This run uses the IHP SG13G2 PDK with a modified .lib file. The gates' delay, capacitance and power values were changed, so the results differ from those of the original IHP SG13G2. The other PDK files (.lef, .gds, wire RC) are unchanged.

==> config.mk <==
export PLATFORM = ihp-sg13g2
export DESIGN_NAME = hazard_fwd_ctrl_flat
export DESIGN_NICKNAME = d
export VERILOG_FILES = /design/src/rtl/hazard_fwd_ctrl_if.sv /design/src/rtl/hazard_fwd_ctrl.sv /design/src/flat_wrapper.sv
export SDC_FILE = /design/constraint.sdc
export NUM_CORES = 1
export LEC_CHECK = 0
export ABC_AREA = 1
export BUFFER_PORTS_ARGS = -buffer_cell sg13g2_buf_4
export CAP_MARGIN = 30
export CELL_PAD_IN_SITES_DETAIL_PLACEMENT = 0
export CELL_PAD_IN_SITES_GLOBAL_PLACEMENT = 1
export CORE_MARGIN = 17
export CORE_UTILIZATION = 41
export DETAILED_ROUTE_END_ITERATION = 10
export LIB_FILES = /design/modified/sg13g2_stdcell_typ_1p20V_25C.lib
export PLACE_DENSITY = 0.87
export SYNTH_ARGS = -nofsm -noshare
export SYNTH_HDL_FRONTEND = slang
export SYNTH_SLANG_ARGS = --single-unit
==> constraint.sdc <==
create_clock -name CLK -period 3.55 [get_ports CLK]
set_input_delay 0.1775 -clock CLK [delete_from_list [all_inputs] [get_ports CLK]]
set_output_delay 0.1775 -clock CLK [all_outputs]
set_load 0.02 [all_outputs]
==> src/rtl/hazard_fwd_ctrl_if.sv <==
// Bundle of pipeline-side status inputs and latch-control outputs
// exchanged between the datapath and the hazard/forwarding controller.
interface hazard_fwd_ctrl_if #(
  parameter int REG_AW     = 5,
  parameter int NREAD      = 2,
  parameter int FWD_STAGES = 2,
  parameter int CNT_W      = 32
);
  localparam int SW = $clog2(FWD_STAGES + 1);

  // Status from the pipeline
  logic                         ihit;
  logic                         dhit;
  logic                         dmem_req;
  logic                         branch_flush;
  logic                         jump_flush;
  logic [NREAD*REG_AW-1:0]      id_rsel;
  logic [NREAD*REG_AW-1:0]      ex_rsel;
  logic                         ex_is_load;
  logic                         ex_regwr;
  logic [REG_AW-1:0]            ex_wsel;
  logic [FWD_STAGES-1:0]        stg_regwr;
  logic [FWD_STAGES*REG_AW-1:0] stg_wsel;
  logic                         perf_clr;

  // Controls back to the pipeline
  logic                         pc_wen;
  logic                         ifid_en;
  logic                         ifid_flush;
  logic                         idex_en;
  logic                         idex_flush;
  logic                         exmem_en;
  logic                         exmem_flush;
  logic                         memwb_en;
  logic [NREAD*SW-1:0]          fwd_sel;
  logic [CNT_W-1:0]             stall_cycles;

  // Pipeline side: drives status, consumes controls
  modport master (
    output ihit, dhit, dmem_req, branch_flush, jump_flush, id_rsel, ex_rsel,
           ex_is_load, ex_regwr, ex_wsel, stg_regwr, stg_wsel, perf_clr,
    input  pc_wen, ifid_en, ifid_flush, idex_en, idex_flush, exmem_en,
           exmem_flush, memwb_en, fwd_sel, stall_cycles
  );

  // Controller side: consumes status, drives controls
  modport slave (
    input  ihit, dhit, dmem_req, branch_flush, jump_flush, id_rsel, ex_rsel,
           ex_is_load, ex_regwr, ex_wsel, stg_regwr, stg_wsel, perf_clr,
    output pc_wen, ifid_en, ifid_flush, idex_en, idex_flush, exmem_en,
           exmem_flush, memwb_en, fwd_sel, stall_cycles
  );
endinterface

==> src/rtl/hazard_fwd_ctrl.sv <==
// Hazard, forwarding and stall controller for the 5-stage pipeline.
// Forwarding selects and latch controls are combinational from the
// current state and inputs; only the load-use FSM, its bubble counter
// and the stall-cycle counter are registered.
module hazard_fwd_ctrl #(
  parameter int REG_AW         = 5,
  parameter int NREAD          = 2,
  parameter int FWD_STAGES     = 2,
  parameter int LOAD_STALL_CYC = 1,
  parameter int CNT_W          = 32
) (
  input  logic            CLK,
  input  logic            nRST,
  hazard_fwd_ctrl_if.slave bus
);
  localparam int SW       = $clog2(FWD_STAGES + 1);
  localparam int BCW      = (LOAD_STALL_CYC > 2) ? $clog2(LOAD_STALL_CYC) : 1;
  localparam int LSC_INIT = (LOAD_STALL_CYC > 1) ? LOAD_STALL_CYC - 2 : 0;

  typedef enum logic {RUN, LSTALL} state_t;

  state_t           state_q, state_d;
  logic [BCW-1:0]   bub_q, bub_d;
  logic [CNT_W-1:0] stall_q;

  logic [NREAD-1:0]    id_match;
  logic [NREAD*SW-1:0] fwd_sel_c;
  logic                lu, memwait, flush, stall_inc;

  // Per-operand comparison of ID sources against the EX destination
  for (genvar gi = 0; gi < NREAD; gi++) begin : g_idm
    assign id_match[gi] = (bus.id_rsel[gi*REG_AW +: REG_AW] == bus.ex_wsel);
  end

  assign lu      = bus.ex_is_load && bus.ex_regwr && (bus.ex_wsel != '0) && (|id_match);
  assign memwait = bus.dmem_req && !bus.dhit;
  assign flush   = bus.branch_flush || bus.jump_flush;

  // Forwarding select: scan oldest to youngest so the youngest match wins
  always_comb begin
    fwd_sel_c = '0;
    for (int r = 0; r < NREAD; r++) begin
      for (int k = FWD_STAGES - 1; k >= 0; k--) begin
        if (bus.stg_regwr[k] && (bus.stg_wsel[k*REG_AW +: REG_AW] != '0) &&
            (bus.stg_wsel[k*REG_AW +: REG_AW] == bus.ex_rsel[r*REG_AW +: REG_AW])) begin
          fwd_sel_c[r*SW +: SW] = SW'(k + 1);
        end
      end
    end
  end

  assign bus.fwd_sel      = fwd_sel_c;
  assign bus.stall_cycles = stall_q;

  // Latch controls and FSM next state; a memory wait freezes everything
  always_comb begin
    bus.pc_wen      = 1'b0;
    bus.ifid_en     = 1'b0;
    bus.ifid_flush  = 1'b0;
    bus.idex_en     = 1'b0;
    bus.idex_flush  = 1'b0;
    bus.exmem_en    = 1'b0;
    bus.exmem_flush = 1'b0;
    bus.memwb_en    = 1'b0;
    state_d         = state_q;
    bub_d           = bub_q;
    stall_inc       = memwait;
    if (!memwait) begin
      bus.exmem_en    = bus.ihit || bus.dhit;
      bus.memwb_en    = bus.ihit || bus.dhit;
      bus.exmem_flush = bus.dhit;
      if (flush) begin
        // Taken control transfer squashes IF/ID and ID/EX and cancels any stall
        bus.pc_wen     = bus.ihit;
        bus.ifid_en    = bus.ihit;
        bus.ifid_flush = 1'b1;
        bus.idex_en    = bus.ihit;
        bus.idex_flush = 1'b1;
        state_d        = RUN;
      end else if (state_q == LSTALL) begin
        bus.idex_en    = bus.ihit;
        bus.idex_flush = 1'b1;
        stall_inc      = 1'b1;
        if (bus.ihit) begin
          if (bub_q == '0) state_d = RUN;
          else             bub_d   = bub_q - BCW'(1);
        end
      end else if (lu) begin
        // First bubble is issued from RUN; extra bubbles come from LSTALL
        bus.idex_en    = bus.ihit;
        bus.idex_flush = 1'b1;
        stall_inc      = 1'b1;
        if (bus.ihit && (LOAD_STALL_CYC > 1)) begin
          state_d = LSTALL;
          bub_d   = BCW'(LSC_INIT);
        end
      end else begin
        bus.pc_wen  = bus.ihit;
        bus.ifid_en = bus.ihit;
        bus.idex_en = bus.ihit;
      end
    end
  end

  // Load-use FSM state and remaining-bubble counter
  always_ff @(posedge CLK or negedge nRST) begin
    if (!nRST) begin
      state_q <= RUN;
      bub_q   <= '0;
    end else begin
      state_q <= state_d;
      bub_q   <= bub_d;
    end
  end

  // Saturating stall-cycle counter; clear beats increment
  always_ff @(posedge CLK or negedge nRST) begin
    if (!nRST) begin
      stall_q <= '0;
    end else if (bus.perf_clr) begin
      stall_q <= '0;
    end else if (stall_inc && (stall_q != {CNT_W{1'b1}})) begin
      stall_q <= stall_q + CNT_W'(1);
    end
  end
endmodule
==> src/flat_wrapper.sv <==
// flat-port wrapper written by rule: the top's interface ports become plain ports
module hazard_fwd_ctrl_flat 
#(
  parameter int REG_AW         = 5,
  parameter int NREAD          = 2,
  parameter int FWD_STAGES     = 2,
  parameter int LOAD_STALL_CYC = 1,
  parameter int CNT_W          = 32
)
  (CLK, nRST, bus_ihit, bus_dhit, bus_dmem_req, bus_branch_flush, bus_jump_flush, bus_id_rsel, bus_ex_rsel, bus_ex_is_load, bus_ex_regwr, bus_ex_wsel, bus_stg_regwr, bus_stg_wsel, bus_perf_clr, bus_pc_wen, bus_ifid_en, bus_ifid_flush, bus_idex_en, bus_idex_flush, bus_exmem_en, bus_exmem_flush, bus_memwb_en, bus_fwd_sel, bus_stall_cycles);
  hazard_fwd_ctrl_if #(.REG_AW(REG_AW), .NREAD(NREAD), .FWD_STAGES(FWD_STAGES), .CNT_W(CNT_W)) bus_i ();
  input  logic CLK;
  input  logic nRST;
  input wire logic [$bits(bus_i.ihit)-1:0] bus_ihit;
  input wire logic [$bits(bus_i.dhit)-1:0] bus_dhit;
  input wire logic [$bits(bus_i.dmem_req)-1:0] bus_dmem_req;
  input wire logic [$bits(bus_i.branch_flush)-1:0] bus_branch_flush;
  input wire logic [$bits(bus_i.jump_flush)-1:0] bus_jump_flush;
  input wire logic [$bits(bus_i.id_rsel)-1:0] bus_id_rsel;
  input wire logic [$bits(bus_i.ex_rsel)-1:0] bus_ex_rsel;
  input wire logic [$bits(bus_i.ex_is_load)-1:0] bus_ex_is_load;
  input wire logic [$bits(bus_i.ex_regwr)-1:0] bus_ex_regwr;
  input wire logic [$bits(bus_i.ex_wsel)-1:0] bus_ex_wsel;
  input wire logic [$bits(bus_i.stg_regwr)-1:0] bus_stg_regwr;
  input wire logic [$bits(bus_i.stg_wsel)-1:0] bus_stg_wsel;
  input wire logic [$bits(bus_i.perf_clr)-1:0] bus_perf_clr;
  output wire logic [$bits(bus_i.pc_wen)-1:0] bus_pc_wen;
  output wire logic [$bits(bus_i.ifid_en)-1:0] bus_ifid_en;
  output wire logic [$bits(bus_i.ifid_flush)-1:0] bus_ifid_flush;
  output wire logic [$bits(bus_i.idex_en)-1:0] bus_idex_en;
  output wire logic [$bits(bus_i.idex_flush)-1:0] bus_idex_flush;
  output wire logic [$bits(bus_i.exmem_en)-1:0] bus_exmem_en;
  output wire logic [$bits(bus_i.exmem_flush)-1:0] bus_exmem_flush;
  output wire logic [$bits(bus_i.memwb_en)-1:0] bus_memwb_en;
  output wire logic [$bits(bus_i.fwd_sel)-1:0] bus_fwd_sel;
  output wire logic [$bits(bus_i.stall_cycles)-1:0] bus_stall_cycles;
  assign bus_i.ihit = bus_ihit;
  assign bus_i.dhit = bus_dhit;
  assign bus_i.dmem_req = bus_dmem_req;
  assign bus_i.branch_flush = bus_branch_flush;
  assign bus_i.jump_flush = bus_jump_flush;
  assign bus_i.id_rsel = bus_id_rsel;
  assign bus_i.ex_rsel = bus_ex_rsel;
  assign bus_i.ex_is_load = bus_ex_is_load;
  assign bus_i.ex_regwr = bus_ex_regwr;
  assign bus_i.ex_wsel = bus_ex_wsel;
  assign bus_i.stg_regwr = bus_stg_regwr;
  assign bus_i.stg_wsel = bus_stg_wsel;
  assign bus_i.perf_clr = bus_perf_clr;
  assign bus_pc_wen = bus_i.pc_wen;
  assign bus_ifid_en = bus_i.ifid_en;
  assign bus_ifid_flush = bus_i.ifid_flush;
  assign bus_idex_en = bus_i.idex_en;
  assign bus_idex_flush = bus_i.idex_flush;
  assign bus_exmem_en = bus_i.exmem_en;
  assign bus_exmem_flush = bus_i.exmem_flush;
  assign bus_memwb_en = bus_i.memwb_en;
  assign bus_fwd_sel = bus_i.fwd_sel;
  assign bus_stall_cycles = bus_i.stall_cycles;
  hazard_fwd_ctrl #(.REG_AW(REG_AW), .NREAD(NREAD), .FWD_STAGES(FWD_STAGES), .LOAD_STALL_CYC(LOAD_STALL_CYC), .CNT_W(CNT_W)) u_core (.CLK(CLK), .nRST(nRST), .bus(bus_i));
endmodule
==> ihp-sg13g2_excerpts/config.mk <==
# Some lines of ihp-sg13g2/config.mk
# A value set with ?= is a default, which the design's own settings replace.
export DONT_USE_CELLS += \
sg13g2_lgcp_1 \
sg13g2_sighold \
sg13g2_slgcp_1 \
sg13g2_dfrbp_2
export IO_PLACER_V ?= Metal2
export IO_PLACER_H ?= Metal3
export MIN_ROUTING_LAYER    ?= Metal2
export MAX_ROUTING_LAYER    ?= Metal5
==> ihp-sg13g2_excerpts/tech.lef <==
# Some lines of ihp-sg13g2/lef/sg13g2_tech.lef
LAYER Metal1
  TYPE ROUTING ;
  DIRECTION HORIZONTAL ;
  PITCH 0.42 ;
  WIDTH 0.16 ;
END Metal1
LAYER Metal2
  TYPE ROUTING ;
  DIRECTION VERTICAL ;
  PITCH 0.48 ;
  WIDTH 0.20 ;
END Metal2
LAYER Metal3
  TYPE ROUTING ;
  DIRECTION HORIZONTAL ;
  PITCH 0.42 ;
  WIDTH 0.20 ;
END Metal3
LAYER Metal4
  TYPE ROUTING ;
  DIRECTION VERTICAL ;
  PITCH 0.48 ;
  WIDTH 0.20 ;
END Metal4
LAYER Metal5
  TYPE ROUTING ;
  DIRECTION HORIZONTAL ;
  PITCH 0.42 ;
  WIDTH 0.20 ;
END Metal5
# Some lines of ihp-sg13g2/lef/sg13g2_stdcell.lef
SITE CoreSite
  CLASS CORE ;
  SIZE 0.48 BY 3.78 ;
END CoreSite
==> ihp-sg13g2_excerpts/setRC.tcl <==
# Some lines of ihp-sg13g2/setRC.tcl
# kohm/um and pF/um, for estimates until the routed wires are extracted.
set_layer_rc -layer Metal2 -resistance 2.53519E-03 -capacitance 1.69121E-04
set_layer_rc -layer Metal3 -resistance 1.54329E-03 -capacitance 1.82832E-04
set_layer_rc -layer Metal4 -resistance 6.31424E-04 -capacitance 1.66454E-04
set_layer_rc -layer Metal5 -resistance 6.84051E-04 -capacitance 8.57431E-05
set_wire_rc -signal -resistance 2.07259E-03 -capacitance 1.73072E-04
set_wire_rc -clock -resistance 2.48603E-03 -capacitance 1.44812E-04
==> ihp-sg13g2_excerpts/modified/cells.lib <==
/* Modified .lib (not the original IHP SG13G2 values) */
/* Excerpt of the modified library that the flow read. It holds, for a selection of cell families,
   the type with the most instances after synthesis (run 1). It also covers part of the worst setup
   path after synthesis (run 1). Delay tables are given for some arcs of that path, cut to the rows
   and columns near its slews and loads. Where several tables fit an arc's edges, the slowest sets
   its delay; tables that set no delay on this path are left out. Further tables are examples, with
   their first few index points only. Everything else is left out. */
/* /design/modified/sg13g2_stdcell_typ_1p20V_25C.lib (modified) */
library (sg13g2_stdcell_typ_1p20V_25C) {
  delay_model : table_lookup;
  capacitive_load_unit (1,pf);
  leakage_power_unit : "1pW";
  time_unit : "1ns";
  voltage_unit : "1V";
  nom_voltage : 1.2;
  power_lut_template (POWER_7x7ds1) {
    variable_1 : input_transition_time;
    variable_2 : total_output_net_capacitance;
  }
  lu_table_template (TIMING_DELAY_7x7ds1) {
    variable_1 : input_net_transition;
    variable_2 : total_output_net_capacitance;
  }
  power_lut_template (passive_POWER_7x1ds1) {
    variable_1 : input_transition_time;
  }
  cell (sg13g2_a21oi_1) {
    area : 9.072;
    cell_leakage_power : 54.949;
    pin (Y) {
      direction : "output";
      function : "!((A1*A2)+B1)";
      max_capacitance : 0.3;
    }
    pin (A1) {
      direction : "input";
      capacitance : 0.00430991;
    }
    pin (A2) {
      direction : "input";
      capacitance : 0.00436077;
    }
    pin (B1) {
      direction : "input";
      capacitance : 0.00411595;
    }
  }
  cell (sg13g2_a21oi_2) {
    area : 14.5152;
    pin (Y) {
      direction : "output";
      function : "!((A1*A2)+B1)";
      max_capacitance : 0.6;
      timing () {
        related_pin : "A1";
        timing_sense : negative_unate;
        timing_type : combinational;
        cell_fall (TIMING_DELAY_7x7ds1) {
          index_1 ("0.0966, 0.174, 0.3294");
          index_2 ("0.001, 0.0468, 0.078");
          values ( \
            "0.0375971, 0.103639, 0.141787", \
            "0.0475925, 0.125369, 0.165713", \
            "0.0613293, 0.159812, 0.206823" \
          );
        }
      }
    }
    pin (A1) {
      direction : "input";
      capacitance : 0.00831265;
    }
    pin (A2) {
      direction : "input";
      capacitance : 0.0086948;
    }
    pin (B1) {
      direction : "input";
      capacitance : 0.00806536;
    }
  }
  cell (sg13g2_and2_1) {
    area : 9.072;
    cell_leakage_power : 50.9157;
    pin (X) {
      direction : "output";
      function : "(A*B)";
      max_capacitance : 0.3;
    }
    pin (A) {
      direction : "input";
      capacitance : 0.00361044;
    }
    pin (B) {
      direction : "input";
      capacitance : 0.00360129;
    }
  }
  cell (sg13g2_and3_2) {
    area : 12.7008;
    pin (X) {
      direction : "output";
      function : "(A*B*C)";
      max_capacitance : 0.6;
      timing () {
        related_pin : "A";
        timing_sense : positive_unate;
        timing_type : combinational;
        cell_rise (TIMING_DELAY_7x7ds1) {
          index_1 ("0.0186, 0.0966, 0.174");
          index_2 ("0.001, 0.0468");
          values ( \
            "0.0750795, 0.134428", \
            "0.0982796, 0.158075", \
            "0.11668, 0.177523" \
          );
        }
      }
    }
    pin (A) {
      direction : "input";
      capacitance : 0.00362733;
    }
    pin (B) {
      direction : "input";
      capacitance : 0.00358402;
    }
    pin (C) {
      direction : "input";
      capacitance : 0.00358953;
    }
  }
  cell (sg13g2_buf_1) {
    area : 7.2576;
    cell_leakage_power : 67.2934;
    pin (X) {
      direction : "output";
      function : "A";
      max_capacitance : 0.3;
    }
    pin (A) {
      direction : "input";
      capacitance : 0.00291977;
    }
  }
  cell (sg13g2_buf_4) {
    area : 14.5152;
    pin (X) {
      direction : "output";
      function : "A";
      max_capacitance : 1.2;
      timing () {
        related_pin : "A";
        timing_sense : positive_unate;
        timing_type : combinational;
        cell_fall (TIMING_DELAY_7x7ds1) {
          index_1 ("0.0186, 0.0966, 0.174");
          index_2 ("0.001, 0.0936");
          values ( \
            "0.0387157, 0.0785205", \
            "0.061904, 0.102334", \
            "0.0772055, 0.118929" \
          );
        }
      }
    }
    pin (A) {
      direction : "input";
      capacitance : 0.00477577;
    }
  }
  cell (sg13g2_dfrbpq_1) {
    area : 48.9888;
    cell_leakage_power : 234.837;
    pin (Q) {
      direction : "output";
      function : "IQ";
      max_capacitance : 0.3;
      timing () {
        related_pin : "CLK";
        timing_sense : non_unate;
        timing_type : rising_edge;
        cell_rise (TIMING_DELAY_7x7ds1) {
          index_1 ("0.0186, 0.0966");
          index_2 ("0.0234, 0.039");
          values ( \
            "0.214909, 0.256926", \
            "0.251911, 0.29404" \
          );
        }
      }
    }
    pin (CLK) {
      direction : "input";
      capacitance : 0.00321283;
      internal_power () {
        rise_power (passive_POWER_7x1ds1) {
          index_1 ("0.0186, 0.0966, 0.174");
          values ( \
            "0.0109363, 0.0105539, 0.01058" \
          );
        }
      }
    }
    pin (D) {
      direction : "input";
      capacitance : 0.00164676;
    }
    pin (RESET_B) {
      direction : "input";
      capacitance : 0.00590053;
    }
    ff (IQ,IQN) {
      clear : "RESET_B'";
      clocked_on : "CLK";
      next_state : "D";
    }
  }
  cell (sg13g2_inv_1) {
    area : 5.4432;
    cell_leakage_power : 44.1022;
    pin (Y) {
      direction : "output";
      function : "!(A)";
      max_capacitance : 0.3;
      timing () {
        related_pin : "A";
        timing_sense : negative_unate;
        timing_type : combinational;
        cell_rise (TIMING_DELAY_7x7ds1) {
          index_1 ("0.0186, 0.0966");
          index_2 ("0.001, 0.0234");
          values ( \
            "0.0166574, 0.0687665", \
            "0.0322651, 0.103177" \
          );
        }
      }
      internal_power () {
        related_pin : "A";
        rise_power (POWER_7x7ds1) {
          index_1 ("0.0186, 0.0966, 0.174");
          index_2 ("0.001, 0.0234");
          values ( \
            "0.00118433, 0.00152297", \
            "0.00118398, 0.00133446", \
            "0.00132709, 0.00129102" \
          );
        }
      }
    }
    pin (A) {
      direction : "input";
      capacitance : 0.0029248;
    }
  }
  cell (sg13g2_nand2_1) {
    area : 7.2576;
    cell_leakage_power : 48.7474;
    pin (Y) {
      direction : "output";
      function : "!(A*B)";
      max_capacitance : 0.3;
    }
    pin (A) {
      direction : "input";
      capacitance : 0.00366513;
    }
    pin (B) {
      direction : "input";
      capacitance : 0.00378221;
    }
  }
  cell (sg13g2_nand3_1) {
    area : 9.072;
    pin (Y) {
      direction : "output";
      function : "!(A*B*C)";
      max_capacitance : 0.3;
      timing () {
        related_pin : "A";
        timing_sense : negative_unate;
        timing_type : combinational;
        cell_fall (TIMING_DELAY_7x7ds1) {
          index_1 ("0.0186, 0.0966, 0.174, 0.3294");
          index_2 ("0.001, 0.0234, 0.039");
          values ( \
            "0.0417331, 0.171231, 0.259641", \
            "0.0659496, 0.206227, 0.29514", \
            "0.0813515, 0.239713, 0.330385", \
            "0.102739, 0.295647, 0.395318" \
          );
        }
      }
    }
    pin (A) {
      direction : "input";
      capacitance : 0.00365731;
    }
    pin (B) {
      direction : "input";
      capacitance : 0.00382205;
    }
    pin (C) {
      direction : "input";
      capacitance : 0.00378355;
    }
  }
  cell (sg13g2_nor2_1) {
    area : 7.2576;
    cell_leakage_power : 43.1202;
    pin (Y) {
      direction : "output";
      function : "!(A+B)";
      max_capacitance : 0.3;
    }
    pin (A) {
      direction : "input";
      capacitance : 0.00349678;
    }
    pin (B) {
      direction : "input";
      capacitance : 0.00335692;
    }
  }
  cell (sg13g2_nor3_2) {
    area : 16.3296;
    pin (Y) {
      direction : "output";
      function : "!(A+B+C)";
      max_capacitance : 0.6;
      timing () {
        related_pin : "C";
        timing_sense : negative_unate;
        timing_type : combinational;
        cell_rise (TIMING_DELAY_7x7ds1) {
          index_1 ("0.0186, 0.0966, 0.174, 0.3294");
          index_2 ("0.001, 0.0468, 0.078");
          values ( \
            "0.0388902, 0.212962, 0.328238", \
            "0.058403, 0.237585, 0.353463", \
            "0.0703845, 0.263296, 0.379126", \
            "0.0868459, 0.313159, 0.432503" \
          );
        }
      }
    }
    pin (A) {
      direction : "input";
      capacitance : 0.00662364;
    }
    pin (B) {
      direction : "input";
      capacitance : 0.00661457;
    }
    pin (C) {
      direction : "input";
      capacitance : 0.00640763;
    }
  }
  cell (sg13g2_o21ai_1) {
    area : 9.072;
    cell_leakage_power : 68.3856;
    pin (Y) {
      direction : "output";
      function : "!((A1+A2)*B1)";
      max_capacitance : 0.3;
      timing () {
        related_pin : "B1";
        timing_sense : negative_unate;
        timing_type : combinational;
        when : "(!A1 * A2)";
        cell_fall (TIMING_DELAY_7x7ds1) {
          index_1 ("0.0186, 0.0966");
          index_2 ("0.001, 0.0234");
          values ( \
            "0.0170982, 0.0702358", \
            "0.0287385, 0.0923468" \
          );
        }
      }
      internal_power () {
        related_pin : "B1";
        rise_power (POWER_7x7ds1) {
          index_1 ("0.0186, 0.0966");
          index_2 ("0.001, 0.0234");
          values ( \
            "0.00179519, 0.00233957", \
            "0.00163261, 0.00208938" \
          );
        }
      }
    }
    pin (A1) {
      direction : "input";
      capacitance : 0.00340527;
    }
    pin (A2) {
      direction : "input";
      capacitance : 0.00337401;
    }
    pin (B1) {
      direction : "input";
      capacitance : 0.00324173;
    }
  }
  cell (sg13g2_or4_1) {
    area : 14.5152;
    cell_leakage_power : 83.153;
    pin (X) {
      direction : "output";
      function : "(A+B+C+D)";
      max_capacitance : 0.3;
      timing () {
        related_pin : "A";
        timing_sense : positive_unate;
        timing_type : combinational;
        cell_rise (TIMING_DELAY_7x7ds1) {
          index_1 ("0.0186, 0.0966");
          index_2 ("0.001, 0.0234, 0.039");
          values ( \
            "0.0533645, 0.108381, 0.143287", \
            "0.0873977, 0.142293, 0.177211" \
          );
        }
      }
    }
    pin (A) {
      direction : "input";
      capacitance : 0.00307954;
    }
    pin (B) {
      direction : "input";
      capacitance : 0.00297161;
    }
    pin (C) {
      direction : "input";
      capacitance : 0.00293262;
    }
    pin (D) {
      direction : "input";
      capacitance : 0.00283493;
    }
  }
  cell (sg13g2_xor2_1) {
    area : 14.5152;
    cell_leakage_power : 96.1048;
    pin (X) {
      direction : "output";
      function : "(A^B)";
      max_capacitance : 0.3;
      timing () {
        related_pin : "A";
        timing_sense : non_unate;
        timing_type : combinational;
        cell_rise (TIMING_DELAY_7x7ds1) {
          index_1 ("0.0186, 0.0966");
          index_2 ("0.001, 0.0234");
          values ( \
            "0.0557899, 0.181134", \
            "0.0829726, 0.212579" \
          );
        }
      }
    }
    pin (A) {
      direction : "input";
      capacitance : 0.00620489;
    }
    pin (B) {
      direction : "input";
      capacitance : 0.00554646;
    }
  }
}
Results with the modified .lib:
# == Yosys cells after proc, flatten, opt, wreduce, memory -nomap -nowiden ==
# Index checks and enable logic that the tools add are counted.
# Widths: inputs -> output; s select.
# op_classes
n_reduce_logical,20
addsub,2
eq_ne,7
mux,26
bitwise,2
# op_table
cell,n
$mux 32,2
$add 32x1->32 const B,1
$ne 32x32->1 const B,1
$eq 5x5->1,6
$mux 1,20
$reduce_bool 5->1,3
$logic_and 1x1->1,11
$mux 2,4
$reduce_and 4->1,1
$logic_or 1x1->1,2
$not 1->1,2
$reduce_bool 2->1,1
$reduce_or 2->1,1
$logic_not 1->1,1
$sub 1x1->1 const B,1
# totals
regBits,34
out_inout_bits,44
inputBits,47

# == Depth between registers and ports, before layout ==
# Gate-level depths: netlist (run 1).
# depth
ltp_word,10
depth_mapped,17

# == Worst setup path after synthesis (run 1) ==
# No wires, ideal clock.
# synth_path
kind,register -> register
start,"register u_core.stall_q[0], in the netlist u_core.bus.stall_cycles[0]"
end,"register u_core.stall_q[30], in the netlist u_core.bus.stall_cycles[30]"
t_required_ps,3436
stages_incl_launch_ff,18
slack_ps,1345
path_buffers,1
synth_period_minus_slack_ps,2205
arrival_time_ps,2090
cell_sequence,dfrbpq_1 -> and3_2 -> nand3_1 -> nor3_2 -> nand3_1 -> nor3_2 -> nand3_1 -> nor3_2 -> nand3_1 -> nor3_2 -> nand3_1 -> nor3_2 -> nand3_1 -> nor3_2 -> a21oi_2 -> buf_4 -> o21ai_1 -> o21ai_1
# synth_via
elab_chain_cells,3
word_cells_on_any_way,6
classes_between,1 x add/sub; 1 x eq/ne; 2 x mux; 2 x reduce/logical
# synth_rtl
element,line_no,rtl
"start, declared",hazard_fwd_ctrl.sv:24,logic [CNT_W-1:0] stall_q;
"start signal, assigned",hazard_fwd_ctrl.sv:123,stall_q <= stall_q + CNT_W'(1);
$add 32x1->32 / $ne 32x32->1 (equally long branches),"hazard_fwd_ctrl.sv:123, hazard_fwd_ctrl.sv:122",
$mux 32 / $logic_and 1x1->1 (equally long branches),hazard_fwd_ctrl.sv:122,end else if (stall_inc && (stall_q != {CNT_W{1'b1}})) begin
$mux 32 / $reduce_bool 2->1 (equally long branches),n/a,
# Several ways; a longest one is shown, not always the timed one. The select of a mux whose other input is x is not followed.
# A chain may end at the register's enable or synchronous reset.

# == Worst setup path in the final report (run 1) ==
# layout_path
start,"register u_core.stall_q[0], in the netlist u_core.bus.stall_cycles[0]"
end,"register u_core.stall_q[15], in the netlist u_core.bus.stall_cycles[15]"
# The elaborated chain is that of the path after synthesis.

# == The excerpt's cells in the synthesized netlist (run 1) ==
# synth_cells_by_type
cell,n,total_area_um2
o21ai_1,90,816.5
inv_1,52,283.0
nor2_1,39,283.0
dfrbpq_1,33,1616.6
xor2_1,17,246.8
nand2_1,11,79.8
and2_1,9,81.6
nand3_1,9,81.6
buf_1,9,65.3
a21oi_1,8,72.6
nor3_2,6,98.0
buf_4,6,87.1
a21oi_2,1,14.5
or4_1,1,14.5
and3_2,1,12.7
types not in the excerpt (6),36,408.2
all cells,328,4262.0

# == Slew, load and delay along the worst setup path after synthesis (run 1) ==
# No wires, ideal clock.
# synth_launch
kind,register -> register
launch_clock_arrival_ns,0.0000
# synth_arcs
cell,arc,edges,input_transition_ns,output_load_pF,cell_delay_ns
dfrbpq_1,CLK to Q,rise to rise,0.0000,0.0373,0.2434
and3_2,A to X,rise to rise,0.1539,0.0107,0.1248
nand3_1,A to Y,rise to fall,0.0347,0.0091,0.0943
nor3_2,C to Y,fall to rise,0.1028,0.0143,0.1119
nand3_1,A to Y,rise to fall,0.1132,0.0091,0.1213
nor3_2,C to Y,fall to rise,0.1052,0.0143,0.1124
nand3_1,A to Y,rise to fall,0.1134,0.0091,0.1213
nor3_2,C to Y,fall to rise,0.1052,0.0143,0.1124
nand3_1,A to Y,rise to fall,0.1134,0.0091,0.1213
nor3_2,C to Y,fall to rise,0.1052,0.0143,0.1124
nand3_1,A to Y,rise to fall,0.1134,0.0250,0.2228
nor3_2,C to Y,fall to rise,0.2182,0.0143,0.1340
nand3_1,A to Y,rise to fall,0.1263,0.0141,0.1581
nor3_2,C to Y,fall to rise,0.1424,0.0122,0.1114
a21oi_2,A1 to Y,rise to fall,0.1074,0.0169,0.0625
buf_4,A to X,fall to fall,0.0474,0.0318,0.0606
o21ai_1,A2 to Y,fall to rise,0.0246,0.0033,0.0432
o21ai_1,B1 to Y,rise to fall,0.0410,0.0017,0.0221
# synth_capture
arrival_time_ns,2.0902
t_required_ns,3.4355
slack_ns,1.3453

Results with the modified .lib:
==> results_dict.tcl, run 1 <==
set metrics [dict create \
    totalPowerFinal_mw 0.839 \
    max_fanout_violation_count 0 \
    cts.repair_timing.setup_buffer_count 0 \
    r2r_start "u_core.bus.stall_cycles[0]" \
    final_critical_path_time_including_i_o_delays_and_setup_ns 2.67 \
    groute.layer.metal4.usage_pct 0 \
    relSlewSlack_pct 88.7 \
    cts_root_buf "sg13g2_buf_4" \
    post-route-cell-area_um2 5770 \
    crit_required_ns 3.57 \
    final.period_utilization_pct 75.3 \
    final_max_slew_viol_count 0 \
    max_cap_viol_count 0 \
    post_synthesis_sequential_element_count 33 \
    globalRoute.totalOverflow 0 \
    crit_path_max_incr_delay_ns 0.28 \
    metal2_length_um 5780 \
    setup_violations 0 \
    placed_area_um2 5580 \
    groute.usage.overall_pct 7.56 \
    finalHoldViolations 0 \
    internal_power_mw 0.663 \
    gr-usage-metal2_pct 20.6 \
    vdd_drop_max_mv 1.02 \
    power_switching_share_pct 21.0 \
    crit_path_frequent_cell "sg13g2_nand3_1" \
    setup.worst_path.end_class "flip-flop" \
    route.metal3.wl_um 3870 \
    critical_path.slowest_cell "sg13g2_nand3_1" \
    synthesis.instances 328 \
    layout.filler_cells 592 \
    tightest_slew_ns 0.284 \
    dr_total_vias 2398 \
    num_antenna_cells 0 \
    clock_sink_count 33 \
    starting_density_of_the_core_pct 42.8 \
    clk_pin_slew_ns 0.03 \
    die_h_um 136 \
    outcome "finished clean" \
    worst_path_dominant_cell_family "simple AND/OR/NAND/NOR gates" \
    crit_chain "and3_2, nand3_1, nor3_2, nand3_1, nor3_2, nand3_1, nor3_2, nand3_1, nor3_2, nand3_1, nor4_2, nand3_1, nor3_1, o21ai_1, buf_1, buf_1, o21ai_1" \
    rsz0062_at_grt "false" \
    critical_path.startpoint_type "flip-flop" \
    post_cts_resize_count 0 \
    grt_first_pass_wirelength_um 15600 \
    syn_avg_cell_area_um2 13.0 \
    crit_buf_inv 2 \
    grt_antenna_before_repair 0 \
    cts_htree_levels 3 \
    clk_path_buf_depth 2 \
    yosys_warnings 1 \
    cts-hold-fix-buffers 0 \
    seq_power_share_pct 60.5 \
    hold_slack_ns 0.201 \
    routed_via_density 5.44 \
    drtPass1Iterations 4 \
    mappedNetlistNets 375 \
    clock_power_share_pct 26.7 \
    tap-cell-count 0 \
    num_rows 26 \
    wl_metal4_um 182 \
    die-width_um 136 \
    r2r_setup_slack_ns 0.88 \
    cts_tree "built" \
    die-area_um2 18500 \
    path_category_of_the_worst_min_delay_check "in2async" \
    final_layout_size_suffix_gt1_share_pct 26.1 \
    core_area_um2 9950 \
    finalNetCount 483 \
    gp_routability_congestion 0.542 \
    power_frac_comb_pct 12.8 \
    tritoncts.num_buffers 9 \
    critical_path_arrival_ns 2.70 \
    max_fclk_mhz 374 \
    synth.cell_area_um2 4260 \
    synth_sequential_area_ratio_pct 37.9 \
    area.growth.synth_to_final_pct 35.4 \
    setup_tns_ns 0 \
    drt_drc_violations_left 0 \
    worst-path-max-fanout 8 \
    grt_pass1_vias 2494 \
    global_route.usage.metal3_pct 10.8 \
    r2r-end "u_core.bus.stall_cycles[15]" \
    worst_clock_skew_ns 0.00357 \
    detail-route-antenna-nets 0 \
    initialDrtViolationCount 145 \
    post-dp-hpwl_um 8030 \
    switching_power_mw 0.176 \
    critical_path_class "reg2reg" \
    leakagePower_nw 155 \
    power_density_nw_per_um2 145 \
    portBuffers 90 \
    logic_depth_of_the_worst_register_to_register_path 17 \
    wire_per_inst_um 22.3 \
    synth.distinct_cells 21 \
    grt_max_degree 9 \
    busiest_layer "Metal2" \
    boundaryPins 91 \
    worstSkewPairLatency_ns 0.14 \
    final_routed_wirelength_um 9840 \
]
[layer usage]
metal	share of wire, %	vias to the layer above
Metal5	0	-
Metal4	1.9	0
Metal3	39	36
Metal2	59	1033
Metal1	-	1329
[area by class of cell]
| type | instances | area, um^2 | share of cell area (%) |
|---|---|---|---|
| flip-flops and latches | 33 | 1620 | 28.0 |
| inverters | 52 | 283 | 4.91 |
| multi-input cells | 228 | 2210 | 38.3 |
| clock buffers | 16 | 194 | 3.36 |
| repair buffers | 112 | 1470 | 25.4 |
[cell usage after synthesis]
| master | n | area, um^2 |
|---|---|---|
| sg13g2_nor3_1 | 16 | 145 |
| sg13g2_nor4_2 | 1 | 21.8 |
| sg13g2_and2_1 | 9 | 81.6 |
| sg13g2_buf_4 | 6 | 87.1 |
| sg13g2_nand4_1 | 2 | 21.8 |
| sg13g2_a21oi_1 | 8 | 72.6 |
| sg13g2_and3_2 | 1 | 12.7 |
| sg13g2_xnor2_1 | 11 | 160 |
| sg13g2_dfrbpq_1 | 33 | 1620 |
| sg13g2_o21ai_1 | 90 | 816 |
| sg13g2_nor2_1 | 39 | 283 |
| sg13g2_nor3_2 | 6 | 98.0 |
| sg13g2_inv_1 | 52 | 283 |
| sg13g2_nand2b_1 | 3 | 27.2 |
| sg13g2_buf_1 | 9 | 65.3 |
| sg13g2_xor2_1 | 17 | 247 |
| sg13g2_or4_1 | 1 | 14.5 |
| sg13g2_a21oi_2 | 1 | 14.5 |
| sg13g2_nand3_1 | 9 | 81.6 |
| sg13g2_nand2_1 | 11 | 79.8 |
| sg13g2_nor4_1 | 3 | 32.7 |
[metrics by stage]
step | std cells | utilization, % | worst slack, ns
floorplan | 328 | - | 1.35
global placement | 425 | 56.0 | 1.00
detailed placement | 425 | 56.0 | 0.903
CTS | 441 | 58.0 | 0.898
global route | 441 | 58.0 | 0.542
finish | 441 | 58.0 | 0.876
[how the worst max path moves through the flow]
stage	to	slack [ns]	start	cells after the start
3_5_place_dp	u_core.bus.stall_cycles[17]	0.90	u_core.bus.stall_cycles[0]	17
4_1_cts	u_core.bus.stall_cycles[17]	0.90	u_core.bus.stall_cycles[0]	17
6_report	u_core.bus.stall_cycles[15]	0.88	u_core.bus.stall_cycles[0]	17
3_3_place_gp	u_core.bus.stall_cycles[17]	1.00	u_core.bus.stall_cycles[0]	17
2_1_floorplan	u_core.bus.stall_cycles[30]	1.35	u_core.bus.stall_cycles[0]	17
5_1_grt	u_core.bus.stall_cycles[12]	0.54	u_core.bus.stall_cycles[0]	17
[cells by family after synthesis]
kind of cell	synth area share (%)
XOR/XNOR	9.54
AND/OR/NAND/NOR	21.1
flip-flops	37.9
buffers and inverters	10.2
AO/OA/AOI/OAI	21.2
[state kept, by name, indices dropped and copies added, names as in the netlist]
| register | flops |
|---|---|
| u_core.state_q | 1 |
| u_core.bus.stall_cycles | 32 |
[placed cells by master (no fill, tap or decap)]
cell,n
sg13g2_nand3_1,9
sg13g2_xor2_1,17
sg13g2_dfrbpq_1,33
sg13g2_nor4_2,1
sg13g2_and3_2,1
sg13g2_buf_4,99
sg13g2_nor3_1,16
sg13g2_xnor2_1,11
sg13g2_a21oi_2,1
sg13g2_nand4_1,2
sg13g2_buf_2,7
sg13g2_nor4_1,3
sg13g2_nand2b_1,3
sg13g2_nor2_1,39
sg13g2_nor3_2,6
sg13g2_or4_1,1
sg13g2_a21oi_1,8
sg13g2_and2_1,9
sg13g2_nand2_1,11
sg13g2_buf_1,22
sg13g2_o21ai_1,90
sg13g2_inv_1,52
[worst register-to-register path: cells and delay by family, from the launching register on]
family          cells  stage delay, ns
buf+inv             2            0.21
simple gates       13            1.99
compound gates      2            0.14
flops               1            0.23
[power by group through the flow]
stage	Sequential, mW	Clock, mW	Combinational (mW)
final	0.508	0.224	0.107
after floorplan	0.513	0	0.0478
after CTS	0.508	0.228	0.108
after global routing	0.508	0.246	0.118
after detailed placement	0.512	0	0.108
after global placement	0.511	0	0.106
Note: power is estimated with default switching activity, not from simulation.
==> run 2: changes to the inputs <==
Settings changed: CORE_UTILIZATION 41 to 35, PLACE_DENSITY 0.87 to 0.79.
Clock period 3.55 ns to 2.25 ns, I/O delays scaled along.
Results with the modified .lib:
==> run 2 against run 1 <==
Compared with the run above:
- clock skew is essentially flat
- hold slack lost 0.082 ns
- combinational power grew 69%
- register-to-register slack lost 0.78 ns
- largest power group unchanged
==> results_dict.tcl, run 2 (synthesis results as in run 1) <==
set metrics [dict create \
    globalRoute.totalOverflow 0 \
    tritoncts.num_buffers 9 \
    multi_input_area_um2 2220 \
    worstSkewPairLatency_ns 0.14 \
    dr_total_vias 2474 \
    final_routed_wirelength_um 10100 \
    cts-hold-fix-buffers 0 \
    num_rows 28 \
    outcome "finished clean" \
    tap-cell-count 0 \
    finalHoldViolations 0 \
    detail-route-antenna-nets 0 \
    post-dp-hpwl_um 8230 \
    path_category_of_the_worst_min_delay_check "in2reg" \
    hold_path.startpoint "bus_perf_clr" \
    critical_path_class "reg2reg" \
    r2r_setup_slack_ns 0.09 \
    max_cap_viol_count 0 \
    boundaryPins 91 \
    die-width_um 144 \
    finalNetCount 508 \
    largest_register_ffs 32 \
    cts_root_buf "sg13g2_buf_4" \
    routed_via_density 5.31 \
    layout.area.seq_um2 1620 \
    power_density_nw_per_um2 220 \
    portBuffers 90 \
    final_max_slew_viol_count 0 \
    num_antenna_cells 0 \
    cts_htree_levels 3 \
    clk_path_buf_depth 2 \
    worstHoldPathCells 3 \
    cts_tree "built" \
    r2r-end "u_core.bus.stall_cycles[17]" \
    tightest_slew_ns 0.208 \
    crit_required_ns 2.28 \
    grt_max_degree 9 \
    totalPowerFinal_mw 1.32 \
    final_layout_size_suffix_gt1_share_pct 27.5 \
    area.growth.synth_to_final_pct 40.6 \
    layout.filler_cells 731 \
    max_fanout_violation_count 0 \
    critical_path.startpoint_type "flip-flop" \
    leading_cell_type_in_the_layout_fill_and_taps_excluded "sg13g2_buf_4" \
    drt_drc_violations_left 0 \
    worst-path-max-fanout 6 \
    final.period_utilization_pct 95.9 \
    drtPass1Iterations 4 \
    clk_pin_slew_ns 0.03 \
    instances_no_fill 466 \
    max_fclk_mhz 464 \
    worst_clock_skew_ns 0.00347 \
    final_critical_path_time_including_i_o_delays_and_setup_ns 2.16 \
    die_h_um 144 \
    pre_cts_slack_ns 0.0457 \
    setup_ws_ns 0.0930 \
    grt_pass1_vias 2570 \
    core_area_um2 11600 \
    clock_sink_count 33 \
    gp_routability_congestion 0.497 \
    relSlewSlack_pct 91.7 \
    grt_antenna_before_repair 0 \
    grt_first_pass_wirelength_um 16000 \
    logic_depth_of_the_worst_register_to_register_path 20 \
    end_of_the_worst_hold_path "u_core.bus.stall_cycles[14]" \
    rsz0062_at_grt "true" \
    die-area_um2 20800 \
    place_inst 433 \
    starting_density_of_the_core_pct 36.6 \
    setup_violations 0 \
    wire_per_inst_um 21.6 \
    leading_cell_types_in_the_layout_fill_and_taps_excluded "sg13g2_buf_4, sg13g2_o21ai_1, sg13g2_inv_1" \
    critical_path_arrival_ns 2.18 \
    vdd_drop_max_mv 1.88 \
    groute.usage.overall_pct 6.68 \
    initialDrtViolationCount 119 \
    r2r_start "u_core.bus.stall_cycles[1]" \
    setup_tns_ns 0 \
    leakagePower_nw 202 \
    setup.worst_path.end_class "flip-flop" \
]
-- run 2: cell types whose count changed in the layout (fill, tap and decap cells not counted) --
| cell | change |
|---|---|
| sg13g2_buf_1 | +16 |
| sg13g2_buf_2 | +7 |
| sg13g2_buf_4 | +2 |
| sg13g2_dfrbpq_1 | -3 |
| sg13g2_dfrbpq_2 | +3 |
| sg13g2_nor3_1 | -1 |
| sg13g2_nor3_2 | +1 |
-- run 2: layout make-up --
cell class / count / area share (%)
multi-input cells: 228 / 37.0
repair buffers: 137 / 28.0
clock buffers: 16 / 3.24
inverters: 52 / 4.72
flip-flops and latches: 33 / 27.1
-- run 2: power breakdown --
| part | total, mW | internal [mW] | switching (mW) |
|---|---|---|---|
| logic | 0.181 | 0.0817 | 0.0991 |
| clock network | 0.337 | 0.174 | 0.163 |
| registers | 0.799 | 0.797 | 0.00236 |
-- run 2: timing repair --
item	CTS	global route
resized for setup	0	12
setup buffers	0	17
setup endpoints to repair	0	32
-- run 2: layer usage --
layer / global-route usage (%) / routed length, um / part of all wire, % / up-vias
Metal4: 0.110 / 98 / 0.97 / 0
Metal2: 18.2 / 5980 / 59 / 1077
Metal5: 0 / 0 / 0 / -
Metal3: 9.51 / 3980 / 40 / 22
Metal1: - / - / - / 1375
-- run 2: metrics by stage --
step	cell area, um^2	hold WS [ns]	utilization (%)
2_1_floorplan	4260	0.207	-
3_3_place_gp	5630	0.253	48.4
3_5_place_dp	5630	0.264	48.4
4_1_cts	5830	0.113	50.1
5_1_grt	5990	0.109	51.5
6_report	5990	0.119	51.5
-- run 2: worst max path at each step --
stage,slack (ns),end,from,cells past startpoint
after global placement,0.14,u_core.bus.stall_cycles[17],u_core.bus.stall_cycles[2],17
after detailed placement,0.05,u_core.bus.stall_cycles[14],u_core.bus.stall_cycles[2],18
final,0.09,u_core.bus.stall_cycles[17],u_core.bus.stall_cycles[1],20
after CTS,0.03,u_core.bus.stall_cycles[11],u_core.bus.stall_cycles[2],18
after floorplan,0.05,u_core.bus.stall_cycles[30],u_core.bus.stall_cycles[0],17
after global routing,-0.11,u_core.bus.stall_cycles[21],u_core.bus.stall_cycles[1],20
-- run 2: critical path: stages (launching register included) --
cell and delay [ns]:
sg13g2_dfrbpq_2 0.18, sg13g2_and3_2 0.10, sg13g2_nand3_1 0.11, sg13g2_nor3_2 0.11, sg13g2_nand3_1 0.09, sg13g2_buf_2 0.06, sg13g2_nor3_2 0.12, sg13g2_nand3_1 0.14
sg13g2_nor3_2 0.12, sg13g2_nand3_1 0.13, sg13g2_nor3_2 0.11, sg13g2_nand3_1 0.08, sg13g2_buf_2 0.07, sg13g2_nor3_2 0.12, sg13g2_nand3_1 0.11, sg13g2_buf_2 0.07
sg13g2_nor3_2 0.11, sg13g2_a21oi_2 0.08, sg13g2_buf_2 0.07, sg13g2_o21ai_1 0.05, sg13g2_o21ai_1 0.03
==> run 3: changes to the inputs <==
Settings changed: BUFFER_PORTS_ARGS -buffer_cell sg13g2_buf_4 to -buffer_cell sg13g2_buf_2.
Results with the modified .lib:
==> run 3 against run 2 <==
Compared with the run above:
- die area stayed put
- design area fell by 8.6%
- fmax up 0.28%
- cell count down 0.21%
- critical path depth unchanged
==> results_dict.tcl, run 3 (synthesis results as in run 1) <==
set metrics [dict create \
    cts_tree "built" \
    leading_cell_type_in_the_layout_fill_and_taps_excluded "sg13g2_buf_2" \
    cts-hold-fix-buffers 0 \
    core_area_um2 11600 \
    setup_ws_ns 0.0990 \
    critical_path.slowest_cell "sg13g2_nand3_1" \
    die-width_um 144 \
    vdd_drop_max_mv 2.48 \
    finalHoldViolations 0 \
    drtPass1Iterations 4 \
    max_fclk_mhz 465 \
    leading_cell_types_in_the_layout_fill_and_taps_excluded "sg13g2_buf_2, sg13g2_o21ai_1, sg13g2_inv_1" \
    detail-route-antenna-nets 0 \
    critical_path_arrival_ns 2.18 \
    grt_first_pass_wirelength_um 15700 \
    global_route.usage.metal3_pct 9.85 \
    setup.worst_path.end_class "flip-flop" \
    grt_antenna_before_repair 0 \
    path_category_of_the_worst_min_delay_check "in2reg" \
    num_antenna_cells 0 \
    largest_register_ffs 32 \
    starting_density_of_the_core_pct 36.6 \
    crit_path_max_incr_delay_ns 0.19 \
    tightest_slew_ns 0.176 \
    globalRoute.totalOverflow 0 \
    gr-usage-metal2_pct 17.4 \
    power_frac_comb_pct 12.1 \
    seq_power_share_pct 61.5 \
    final_max_slew_viol_count 0 \
    crit_required_ns 2.28 \
    portBuffers 90 \
    power_density_nw_per_um2 237 \
    dr_total_vias 2507 \
    drt_drc_violations_left 0 \
    tritoncts.num_buffers 9 \
    final.period_utilization_pct 95.6 \
    switching_power_mw 0.269 \
    clk_pin_slew_ns 0.03 \
    final_routed_wirelength_um 10100 \
    power_switching_share_pct 20.7 \
    internal_power_mw 1.03 \
    groute.usage.overall_pct 6.58 \
    gp_routability_congestion 0.498 \
    final_layout_size_suffix_gt1_share_pct 26.0 \
    clock_sink_count 33 \
    cts_root_buf "sg13g2_buf_4" \
    tap-cell-count 0 \
    initialDrtViolationCount 114 \
    busiest_layer "Metal2" \
    leakagePower_nw 212 \
    critical_path.startpoint_type "flip-flop" \
    groute.layer.metal4.usage_pct 0 \
    worst-path-max-fanout 6 \
    routed_via_density 5.39 \
    cts_htree_levels 3 \
    worstSkewPairLatency_ns 0.14 \
    num_rows 28 \
    layout.filler_cells 753 \
    area.growth.synth_to_final_pct 28.5 \
    relSlewSlack_pct 93.0 \
    max_fanout_violation_count 0 \
    max_cap_viol_count 0 \
    crit_chain "and3_2, nand3_1, nor3_2, nand3_1, buf_1, nor3_2, nand3_1, buf_1, nor3_2, nand3_1, nor3_2, nand3_1, buf_2, nor3_2, nand3_1, nor3_2, a21oi_2, buf_1, o21ai_1, o21ai_1" \
    clk_path_buf_depth 2 \
    clock_power_share_pct 26.4 \
    setup_violations 0 \
    finalNetCount 507 \
    wire_per_inst_um 21.6 \
    grt_pass1_vias 2468 \
    die_h_um 144 \
    worst_clock_skew_ns 0.00445 \
    final_critical_path_time_including_i_o_delays_and_setup_ns 2.15 \
    grt_max_degree 9 \
    boundaryPins 91 \
    outcome "finished clean" \
    die-area_um2 20800 \
    post-dp-hpwl_um 8150 \
    totalPowerFinal_mw 1.30 \
    critical_path_class "reg2reg" \
    pre_cts_slack_ns 0.0306 \
]
==> run 3: cell types whose count changed in the layout (fill, tap and decap cells not counted), sizes merged <==
| cell | change |
|---|---|
| buf | -1 |
==> run 3: path summary, 6_finish.rpt <==
| check | startpoint | endpoint | slack, ns | cells past startpoint |
|---|---|---|---|---|
| max in group asynchronous | nRST | u_core.bus.stall_cycles[30] | 1.74 | 3 |
| min in group asynchronous | nRST | u_core.bus.stall_cycles[6] | 0.16 | 1 |
| hold reg to reg | u_core.state_q | u_core.state_q | 0.26 | 2 |
| setup / recovery | u_core.bus.stall_cycles[1] | u_core.bus.stall_cycles[23] | 0.1 | 20 |
| hold / removal | bus_perf_clr | u_core.bus.stall_cycles[18] | 0.13 | 3 |
| setup reg to reg | u_core.bus.stall_cycles[1] | u_core.bus.stall_cycles[23] | 0.1 | 20 |
==> run 3: area by class of cell <==
cell class / instances / area (um^2) / area share, %
multi-input combinational: 228 / 2210 / 40.4
sequential: 33 / 1620 / 29.6
timing repair buffer: 136 / 1170 / 21.4
inverter: 52 / 283 / 5.17
clock buffer: 16 / 194 / 3.55
==> run 3: power groups by stage <==
stage	clock network, mW	registers, mW	logic, mW
global placement	0	0.805	0.152
global route	0.385	0.798	0.173
floorplan	0	0.810	0.0754
finish	0.343	0.798	0.157
detailed placement	0	0.805	0.153
CTS	0.355	0.799	0.153
==> run 3: worst max-delay path, delay by kind of cell, from the launching register on <==
kind	cells	cell delay, ns
AND/OR/NAND/NOR	13	1.44
flip-flops	1	0.18
buffers and inverters	4	0.27
AO/OA/AOI/OAI	3	0.17
==> run 3: what timing repair did <==
item	CTS	global route
resized for setup	0	6
setup buffers	0	16
endpoints found under the setup margin	0	32
==> run 3: metrics by stage <==
stage	std cells	hold slack [ns]	utilization [%]	cell area [um^2]	TNS [ns]
3_3_place_gp	433	0.264	44.2	5140	0
2_1_floorplan	328	0.207	-	4260	0
6_report	465	0.129	47.1	5480	0
5_1_grt	465	0.125	47.1	5480	-0.361
4_1_cts	449	0.123	45.9	5340	0
3_5_place_dp	433	0.257	44.2	5140	0
==> run 3: metal layers <==
| metal | part of all wire [%] | wire length, um |
|---|---|---|
| Metal3 | 40 | 3980 |
| Metal5 | 0.33 | 33 |
| Metal2 | 59 | 5890 |
| Metal4 | 1.5 | 153 |
